<file path="config.mk">
export PLATFORM = asap7
export DESIGN_NAME = spi_peripheral
export DESIGN_NICKNAME = d
export VERILOG_FILES = /design/src/rtl/spi_regs_pkg.sv /design/src/rtl/sync_edge.sv /design/src/rtl/spi_peripheral.sv
export SDC_FILE = /design/constraint.sdc
export NUM_CORES = 1
export LEC_CHECK = 0
export ABC_AREA = 1
export ABC_CLOCK_PERIOD_IN_PS = 280
export BUFFER_PORTS_ARGS = -buffer_cell BUFx2_ASAP7_75t_R
export CORE_MARGIN = 3
export CORE_UTILIZATION = 55
export CORNER = BC
export DETAILED_ROUTE_END_ITERATION = 8
export GPL_TIMING_DRIVEN = 0
export PLACE_DENSITY = 0.77
export SETUP_SLACK_MARGIN = 10.0
export SLEW_MARGIN = 20
export SYNTH_ARGS = -nofsm -noshare
export SYNTH_HDL_FRONTEND = slang
export SYNTH_HIERARCHICAL = 1
export SYNTH_MINIMUM_KEEP_SIZE = 0
export SYNTH_SLANG_ARGS = --single-unit
</file>
<file path="constraint.sdc">
# times in ps, capacitances in fF
create_clock -name clk -period 280 [get_ports clk]
set_clock_uncertainty 5 [all_clocks]
set_input_delay 14 -clock clk [delete_from_list [all_inputs] [get_ports clk]]
set_output_delay 14 -clock clk [all_outputs]
set_load 0.5 [all_outputs]
</file>
<file path="src/rtl/spi_regs_pkg.sv">
// Shared constants for the SPI register-write target:
// register addresses and the 16-bit frame layout.
package spi_regs_pkg;
  localparam int FRAME_BITS = 16;
  localparam int CNT_W      = $clog2(FRAME_BITS + 1);

  localparam int RW_BIT   = 15;
  localparam int ADDR_MSB = 14;
  localparam int ADDR_LSB = 8;
  localparam int DATA_MSB = 7;
  localparam int DATA_LSB = 0;

  localparam logic [6:0] ADDR_EN_OUT_LO = 7'h00;
  localparam logic [6:0] ADDR_EN_OUT_HI = 7'h01;
  localparam logic [6:0] ADDR_EN_PWM_LO = 7'h02;
  localparam logic [6:0] ADDR_EN_PWM_HI = 7'h03;
  localparam logic [6:0] ADDR_DUTY      = 7'h04;
endpackage

</file>
<file path="src/rtl/sync_edge.sv">
// Multi-flop synchronizer with a history flop for
// single-cycle rise/fall pulses in the clk domain.
module sync_edge #(
  parameter int   STAGES  = 2,
  parameter logic RST_VAL = 1'b0
) (
  input  logic clk,
  input  logic rst_n,
  input  logic i_async,
  output logic o_level,
  output logic o_rise,
  output logic o_fall
);
  logic [STAGES-1:0] r_sync;
  logic              r_hist;

  always_ff @(posedge clk or negedge rst_n) begin
    if (!rst_n) begin
      r_sync <= {STAGES{RST_VAL}};
      r_hist <= RST_VAL;
    end else begin
      r_sync <= {r_sync[STAGES-2:0], i_async};
      r_hist <= r_sync[STAGES-1];
    end
  end

  assign o_level = r_sync[STAGES-1];
  assign o_rise  = o_level & ~r_hist;
  assign o_fall  = ~o_level & r_hist;
endmodule

</file>
<file path="src/rtl/spi_peripheral.sv">
// SPI mode-0 write-only target holding the five
// control registers consumed by pwm_peripheral.
module spi_peripheral
  import spi_regs_pkg::*;
#(
  parameter int         SYNC_STAGES = 2,
  parameter logic [6:0] MAX_ADDR    = 7'h04
) (
  input  logic       clk,
  input  logic       rst_n,
  input  logic       nCS,
  input  logic       SCLK,
  input  logic       COPI,
  output logic [7:0] en_reg_out_7_0,
  output logic [7:0] en_reg_out_15_8,
  output logic [7:0] en_reg_pwm_7_0,
  output logic [7:0] en_reg_pwm_15_8,
  output logic [7:0] pwm_duty_cycle
);
  logic w_ncs, w_ncs_rise, w_ncs_fall;
  logic w_sclk, w_sclk_rise, w_sclk_fall_unused;
  logic w_copi, w_copi_rise_unused, w_copi_fall_unused;

  sync_edge #(.STAGES(SYNC_STAGES), .RST_VAL(1'b1)) u_ncs (
    .clk(clk), .rst_n(rst_n), .i_async(nCS),
    .o_level(w_ncs), .o_rise(w_ncs_rise), .o_fall(w_ncs_fall)
  );

  sync_edge #(.STAGES(SYNC_STAGES), .RST_VAL(1'b0)) u_sclk (
    .clk(clk), .rst_n(rst_n), .i_async(SCLK),
    .o_level(w_sclk), .o_rise(w_sclk_rise),
    .o_fall(w_sclk_fall_unused)
  );

  // Same depth as SCLK so the sampled bit lines up with its edge
  sync_edge #(.STAGES(SYNC_STAGES), .RST_VAL(1'b0)) u_copi (
    .clk(clk), .rst_n(rst_n), .i_async(COPI),
    .o_level(w_copi), .o_rise(w_copi_rise_unused),
    .o_fall(w_copi_fall_unused)
  );

  logic [FRAME_BITS-1:0] r_shift;
  logic [CNT_W-1:0]      r_cnt;
  logic                  r_ovr;

  always_ff @(posedge clk or negedge rst_n) begin
    if (!rst_n) begin
      r_shift <= '0;
      r_cnt   <= '0;
      r_ovr   <= 1'b0;
    end else if (w_ncs_fall) begin
      r_cnt <= '0;
      r_ovr <= 1'b0;
    end else if (w_sclk_rise && !w_ncs) begin
      if (r_cnt == CNT_W'(FRAME_BITS)) begin
        r_ovr <= 1'b1;
      end else begin
        r_shift <= {r_shift[FRAME_BITS-2:0], w_copi};
        r_cnt   <= r_cnt + CNT_W'(1);
      end
    end
  end

  logic       w_rw;
  logic [6:0] w_addr;
  logic [7:0] w_data;
  logic       w_commit;

  assign w_rw   = r_shift[RW_BIT];
  assign w_addr = r_shift[ADDR_MSB:ADDR_LSB];
  assign w_data = r_shift[DATA_MSB:DATA_LSB];

  assign w_commit = w_ncs_rise && !r_ovr && w_rw
                 && (r_cnt == CNT_W'(FRAME_BITS))
                 && (w_addr <= MAX_ADDR);

  logic [7:0] r_out_lo, r_out_hi;
  logic [7:0] r_pwm_lo, r_pwm_hi;
  logic [7:0] r_duty;

  always_ff @(posedge clk or negedge rst_n) begin
    if (!rst_n) begin
      r_out_lo <= 8'h00;
      r_out_hi <= 8'h00;
      r_pwm_lo <= 8'h00;
      r_pwm_hi <= 8'h00;
      r_duty   <= 8'h00;
    end else if (w_commit) begin
      unique case (w_addr)
        ADDR_EN_OUT_LO: r_out_lo <= w_data;
        ADDR_EN_OUT_HI: r_out_hi <= w_data;
        ADDR_EN_PWM_LO: r_pwm_lo <= w_data;
        ADDR_EN_PWM_HI: r_pwm_hi <= w_data;
        ADDR_DUTY:      r_duty   <= w_data;
        default: ;
      endcase
    end
  end

  assign en_reg_out_7_0  = r_out_lo;
  assign en_reg_out_15_8 = r_out_hi;
  assign en_reg_pwm_7_0  = r_pwm_lo;
  assign en_reg_pwm_15_8 = r_pwm_hi;
  assign pwm_duty_cycle  = r_duty;
endmodule

</file>
Yosys cells after proc, flatten, opt, wreduce, memory -nomap -nowiden
Index checks and enable logic that the tools add are counted.

Add/subtract/negate cells: 1. Order comparisons: 1. Equality and inequality tests: 6. Multiplexer cells: 6. Bitwise logic cells: 8. Reductions and logical operators: 18.

Operator list (number): two-way mux 5 bit (3); == test 7 x 2 -> 1 bit, second input constant (2); AND reduction 2 bit (7); == test 7 x 1 -> 1 bit, second input constant (1); == test 7 x 3 -> 1 bit, second input constant (1); less-or-equal comparator 7 x 3 -> 1 bit, second input constant (1); logical NOT 7 bit (1); adder 5 x 1 -> 5 bit, second input constant (1); == test 5 bit, second input constant (1); logical AND 1 bit (5); NOT 1 bit (5); nonzero test 2 bit (2); AND 1 bit (3); two-way mux 1 bit (3); AND reduction 3 bit (1); logical NOT 1 bit (2); inequality test 2 x 1 -> 1 bit, second input constant (1).

Bits in registers: 70. Input bits: 5. Output and inout port bits: 40.

Depth between registers and ports, before layout
Gate-level depths: netlist of the first run.

Word-level depth: 7. Gate-level depth with buffers: 11. Mapped depth without buffers: 9.

Modules after synthesis
Netlist of the first run, hierarchy kept.

Modules (own cells, without submodules): spi_peripheral (instances 1, cells each 306, area each 46.525 um2, seq. area each 23.503 um2); sync_edge (instances 3, cells each 9, area each 1.604 um2, seq. area each 1.137 um2).

Worst setup path after synthesis of the first run
No wires, ideal clock.

Kind: reg-to-reg. From: register r_cnt[0]. To: register r_out_lo[5] (netlist: en_reg_out_7_0[5]). Arrival: 192.8 ps. Data required time: 259.6 ps. Setup slack: 66.7 ps. Cell stages (with the launch flop): 10. Path buffers: 2. Clock period less this slack: 213.3 ps. Cell sequence: DFFASRHQNx1 -> NAND2x2 -> NOR2x2 -> NAND2x2 -> NOR2x2 -> BUFx12f -> NAND2x2 -> BUFx6f -> NAND2x1 -> OAI21x1.

Word-level cells in the longest chain between the ends: 4.

RTL lines: start: declaration (line spi_peripheral.sv:43) `logic [CNT_W-1:0] r_cnt;`; start signal: assignment (line spi_peripheral.sv:59) `r_cnt <= r_cnt + CNT_W'(1);`; == test 5 bit (line spi_peripheral.sv:74) `&& (r_cnt == CNT_W'(FRAME_BITS))`; logical AND 1 bit (line spi_peripheral.sv:74); logical AND 1 bit (line spi_peripheral.sv:75) `&& (w_addr <= MAX_ADDR);`; AND reduction 2 bit (no source line); end signal: assignment (line spi_peripheral.sv:90) `ADDR_EN_OUT_LO: r_out_lo <= w_data;`; end: declaration (line spi_peripheral.sv:77) `logic [7:0] r_out_lo, r_out_hi;`.

No other way between the ends. A chain may end at the register's enable or synchronous reset.

Worst setup path after layout of the first run
From: register r_cnt[0]. To: register r_out_lo[6] (netlist: en_reg_out_7_0[6]).

Same word-level chain as after synthesis.

==> reports/qor.csv, run 1 <==
stage,metric,value,unit
timing,maxSlewViolCount,0,
die,start_util,57.58,%
timing,max_slew_margin,76.63,%
placed_design,port_buffers,44,
route,drtIter0Drc,101,
power_and_ir_drop,ir_drop,0.004487,V
timing,fin_crit_sh,83.54,%
timing,rsz0062_at_grt,no,
cts,tritoncts,done,
synth,yosysWarnings,35,
timing,tns,0,ps
setup_path,critPathTopFamily,simple AND/OR/NAND/NOR gates,
finish,mostFrequentLayoutCell,BUFx2,
placed_design,gp_congestion,0.5231,
grt,grt_pass1_vias,3002,
finish,antenna_cells,0,
cts,clock_sinks,70,
finish,final_cell_mix,"BUFx2, DFFASRHQNx1, TIEHIx1",
setup_path,path_buf_inv,2,
timing,holdWs,6.912,ps
worst_hold_path,min_path_type,input port to flop,
flow_run,max-cap-violations,0,
route,vias,3132,
cts,clk_pin_slew_worst_paths,24,ps
die,die_area,242.9,um^2
die,pin_count,45,
grt,grt_remaining_overflow,0,
die,fp.coreArea,87.74,um^2
route,firstDrtPassIters,4,
finish,layout-drive-gt1-share,26.64,%
setup_path,critPathMaxFanout,10,
grt,grt_pass1_wl,1.492,mm
setup_path,cp_common_cell,NAND2x2,
setup_path,endpoint_kind,flop,
timing,hold_viol,0,
synth,postSynthAreaPerCell,0.1540,um^2
die,die_h,15.58,um
finish,nNetsFinal,473,
finish,synthToLayoutAreaGrowth,22.77,%
cts,cts_resized,0,
setup_path,start_kind,flop,
setup_path,cpMaxStageDelayCell,DFFASRHQNx1,
placed_design,dp_hpwl,681.3,um
die,die-width,15.58,um
finish,finish.utilization,70.69,%
cts,root_buffer,BUFx2,
route,remaining_drc_errors,0,
run_status,status,completed,
route,vias_per_cell,5.789,
setup_path,path_class,flop to flop,
synth,netlist_instances,328,
timing,fin_crit,233.9,ps
route,finalWirelength,914,um
route,ant_nets,0,
cts,cts_made_buffers,9,
cts,clk-insertion-delay-late,46,ps
power_and_ir_drop,p_per_area,12010,mW/mm^2
route,routedWlPerCell,1.689,um
setup_path,worstPathArrival,262,ps
power_and_ir_drop,p_leak,30.08,nW
timing,fmax,4275,MHz
die,floorplan.rows,34,
setup_path,cpPeakStageDelay,62,ps
grt,grt_max_degree,71,
setup_path,cp.required,308,ps
timing,final-setup-viol-count,0,
setup_path,path_cells,NAND2x2 -> NOR2x2 -> NAND2x2 -> NOR2x2 -> BUFx12f -> NAND2x2 -> BUFx6f -> NAND2x1 -> OAI21x1,
timing,worst_pin_slew,74.78,ps
synth,netlist_area,50.52,um^2
cts,clockBufferDepth,2,
cts,h-tree-depth,3,
grt,track_usage,4.720,%
==> layout make-up <==
type	count	area, um^2
plain buffers	11	1.254
clock buffers	14	1.385
clock inverters	2	0.1604
fillers	437	25.72
inverters	70	3.222
multi-input cells	173	19.33
flip-flops and latches	70	26.54
well taps	68	1.983
tie cells	70	3.062
repair buffers	63	5.088
==> worst min-delay path: stages <==
cell and delay [ps]:
BUFx2 11, BUFx2 12, BUFx2 12, BUFx2 12
BUFx2 12
==> flip-flops by register name (all words and copies together) (netlist names), 2 cells and up <==
name,count
en_reg_out_7_0,8
u_ncs/r_sync,2
en_reg_pwm_15_8,8
u_sclk/r_sync,2
pwm_duty_cycle,8
en_reg_pwm_7_0,8
u_copi/r_sync,2
en_reg_out_15_8,8
r_cnt,5
r_shift,16
==> repair_timing <==
action                                 4_1_cts  5_1_grt
endpoints found under the hold margin        3       38
setup buffers                                0        0
hold buffers                                12        5
==> worst paths after layout <==
check | from | to | slack (ps) | cells past startpoint
min in group asynchronous | rst_n | en_reg_pwm_7_0[6] | 14 | 6
max in group asynchronous | rst_n | u_ncs/r_sync[0] | 168 | 8
worst max register to register | r_cnt[0] | en_reg_out_7_0[6] | 46 | 9
worst min register to register | u_copi/r_sync[0] | u_copi/r_sync[1] | 27 | 1
worst max-delay path | r_cnt[0] | en_reg_out_7_0[6] | 46 | 9
worst min-delay path | COPI | u_copi/r_sync[0] | 7 | 5
==> per-stage QoR <==
stage,cell area [um^2],cells,setup slack (ps),power (mW)
2_1_floorplan,53.41,394,66.72,0.4735
3_3_place_gp,58.60,506,53.55,0.4977
3_5_place_dp,58.60,506,51.74,0.4999
4_1_cts,61.02,534,47.34,0.7415
5_1_grt,62.02,541,36.77,0.7706
6_report,62.02,541,46.08,0.7452
==> where the power goes <==
| group | switching (mW) | internal [mW] | total, mW |
|---|---|---|---|
| clock network | 0.132 | 0.112 | 0.243 |
| logic | 0.0978 | 0.0620 | 0.160 |
| registers | 0.0481 | 0.294 | 0.342 |
| total | 0.278 | 0.468 | 0.745 |
==> layer usage <==
| layer | global-route usage [%] | vias up | wire, um |
|---|---|---|---|
| M1 | - | 1213 | - |
| M2 | 9.585 | 1722 | 322 |
| M3 | 10.02 | 158 | 495 |
| M4 | 1.980 | 39 | 77 |
| M5 | 1.297 | 0 | 18 |
| M6 | 0 | 0 | 0 |
| M7 | 0 | - | 0 |
Power figures use the tool's default switching activity.
==> run 2: changes to the inputs <==
ABC_AREA = 0   (was 1)
ABC_CLOCK_PERIOD_IN_PS = 210   (was 280)
CORE_UTILIZATION = 52   (was 55)
clock period = 210 ps   (was 280 ps; I/O delays follow)
==> run 2 against run 1 <==
Effect of this change: worst hold slack worse by 2.7 ps; sequential cell count did not move; register-to-register slack got worse by 34 ps; combinational power is 22% higher; final area down 6.9%; global-route usage up 0.16 points; clock power rose by 32%; synthesized cell count is 6.7% lower; worst setup slack worse by 34 ps; core utilization fell by 3.8 points; critical path depth shrank 2; synthesized area decreased by 8.0%; critical path type unchanged; largest cell class unchanged; highest routed layer unchanged.
==> reports/qor.csv, run 2 <==
stage,metric,value,unit,change
placed_design,port_buffers,44,,unchanged
timing,worst_pin_slew,229.4,ps,was 74.78 ps
cts,tritoncts,done,,unchanged
synth,netlist_instances,306,,was 328
timing,fin_crit_sh,94.09,%,was 83.54%
route,finalWirelength,975,um,was 914 um
grt,track_usage,4.879,%,was 4.720%
setup_path,worstPathArrival,234,ps,was 262 ps
synth,yosysWarnings,35,,unchanged
setup_path,r2r_slack,12,ps,was 46 ps
power_and_ir_drop,p_leak,28.56,nW,was 30.08 nW
finish,layout-drive-gt1-share,35.49,%,was 26.64%
finish,mostFrequentLayoutCell,BUFx2,,unchanged
die,start_util,53.89,%,was 57.58%
timing,fin_crit,197.6,ps,was 233.9 ps
finish,final_cell_mix,"BUFx2, DFFASRHQNx1, TIEHIx1",,unchanged
finish,largest-register,r_shift,,unchanged
placed_design,placed_cell_area,54.63,um^2,was 58.60 um^2
die,floorplan.rows,34,,unchanged
setup_path,regToRegEndpoint,en_reg_pwm_7_0[4],,was en_reg_out_7_0[6]
finish,regArea,26.54,um^2,unchanged
cts,root_buffer,BUFx2,,unchanged
die,die_area,238.8,um^2,was 242.9 um^2
setup_path,path_class,flop to flop,,unchanged
run_status,status,completed,,unchanged
route,remaining_drc_errors,0,,unchanged
cts,clock_sinks,70,,unchanged
grt,grt_pass1_wl,1.528,mm,was 1.492 mm
cts,clockBufferDepth,2,,unchanged
placed_design,gp_congestion,0.5633,,was 0.5231
synth,netlist_area,46.48,um^2,was 50.52 um^2
finish,largest_reg_flops,16,,unchanged
flow_run,max-cap-violations,0,,unchanged
route,vias,3373,,"was 3,132"
cts,clk_pin_slew_worst_paths,24,ps,about the same
finish,fillCellCount,454,,was 437
route,wl_m2,333,um,was 322 um
power_and_ir_drop,ir_drop,0.004440,V,was 0.004487 V
placed_design,dp_hpwl,708.9,um,was 681.3 um
finish,antenna_cells,0,,unchanged
setup_path,critPathMaxFanout,10,,unchanged
worst_hold_path,holdPathStages,5,,unchanged
die,pin_count,45,,unchanged
route,top_layer,M5,,unchanged
timing,fmax,5061,MHz,was 4275 MHz
route,routedWlPerCell,1.890,um,was 1.689 um
placed_design,dp_slack,-15.18,ps,was 51.74 ps
route,ant_nets,0,,unchanged
finish,finish.utilization,66.94,%,was 70.69%
grt,grt_remaining_overflow,0,,unchanged
cts,h-tree-depth,3,,unchanged
route,m3_length,487,um,was 495 um
finish,synthToLayoutAreaGrowth,24.22,%,was 22.77%
route,wl_m4,124,um,was 77 um
grt,grt_max_degree,71,,unchanged
setup_path,rr_worst_depth,7,,was 9
worst_hold_path,worstHoldEndpoint,u_ncs/r_sync[0],,was u_copi/r_sync[0]
worst_hold_path,min_path_type,input port to flop,,unchanged
setup_path,cp.required,247,ps,was 308 ps
timing,rsz0062_at_grt,yes,,was no
setup_path,endpoint_kind,flop,,unchanged
timing,hold_viol,0,,unchanged
cts,cts_made_buffers,9,,unchanged
worst_hold_path,min_from,nCS,,was COPI
grt,grt_pass1_vias,2931,,"was 3,002"
cts,clk-insertion-delay-late,45,ps,was 46 ps
finish,nNetsFinal,450,,was 473
synth,postSynthAreaPerCell,0.1519,um^2,was 0.1540 um^2
die,fp.coreArea,86.26,um^2,was 87.74 um^2
timing,worst_slack,12.41,ps,was 46.08 ps
route,firstDrtPassIters,4,,unchanged
route,vias_per_cell,6.537,,was 5.789
die,die_h,15.45,um,was 15.58 um
timing,final-setup-viol-count,0,,unchanged
timing,max_slew_margin,28.31,%,was 76.63%
setup_path,r2r-start,u_ncs/r_sync[1],,was r_cnt[0]
power_and_ir_drop,p_per_area,16260,mW/mm^2,"was 12,010 mW/mm^2"
timing,maxSlewViolCount,0,,unchanged
finish,multi_input_area,16.20,um^2,was 19.33 um^2
finish,finalInstanceArea,57.74,um^2,was 62.02 um^2
die,die-width,15.45,um,was 15.58 um
timing,holdWs,4.202,ps,was 6.912 ps
setup_path,start_kind,flop,,unchanged
route,drtIter0Drc,75,,was 101
[run 2: worst max-delay path, stage by stage, from the launching register on]
cell and delay, ps:
DFFASRHQNx1 51, INVx4 8, AND2x4 15, NAND2x1 5, OR5x1 39, BUFx3 25, OR4x1 29, OA21x2 14
[run 2: cell type report]
| class | count | share of cell area [%] |
|---|---|---|
| sequential | 70 | 45.96 |
| buffer | 11 | 1.616 |
| tie | 70 | 5.303 |
| multi-input combinational | 157 | 28.06 |
| clock buffer | 14 | 2.576 |
| timing repair buffer | 62 | 7.980 |
| inverter | 64 | 5.076 |
| tap | 68 | 3.434 |
[run 2: how the worst max path moves through the flow]
| stage | endpoint | startpoint |
|---|---|---|
| finish | en_reg_pwm_7_0[4] | u_ncs/r_sync[1] |
| global route | en_reg_pwm_7_0[7] | u_ncs/r_sync[1] |
| detailed placement | r_shift[8] | r_cnt[0] |
| global placement | r_shift[4] | r_cnt[0] |
| floorplan | r_shift[4] | r_cnt[0] |
| CTS | r_shift[8] | r_cnt[3] |
[run 2: report_power, final]
part           switching (mW)  total [mW]  internal (mW)
combinational           0.123       0.196         0.0730
sequential             0.0372       0.422          0.385
clock                   0.162       0.321          0.159
[run 2: repair_timing]
| action | in CTS | in global routing |
|---|---|---|
| gates resized for setup | 4 | 0 |
| pin swaps | 5 | 2 |
| setup endpoints to repair | 56 | 32 |
| hold endpoints to repair | 3 | 0 |
| setup buffers | 4 | 2 |
| hold buffers | 12 | 0 |
[run 2: metal layers]
metal  up-vias  GRT usage (%)
M4          44          2.360
M1        1244              -
M7           -              0
M6           0              0
M2        1837          10.25
M3         248          9.762
M5           0          1.346
[run 2: through the flow]
step                TNS (ps)  cells  power [mW]
global route               0    516      0.9653
floorplan                  0    372      0.5765
detailed placement    -115.9    484      0.6126
finish                     0    516      0.9387
CTS                        0    514      0.9326
global placement      -98.83    484      0.6091
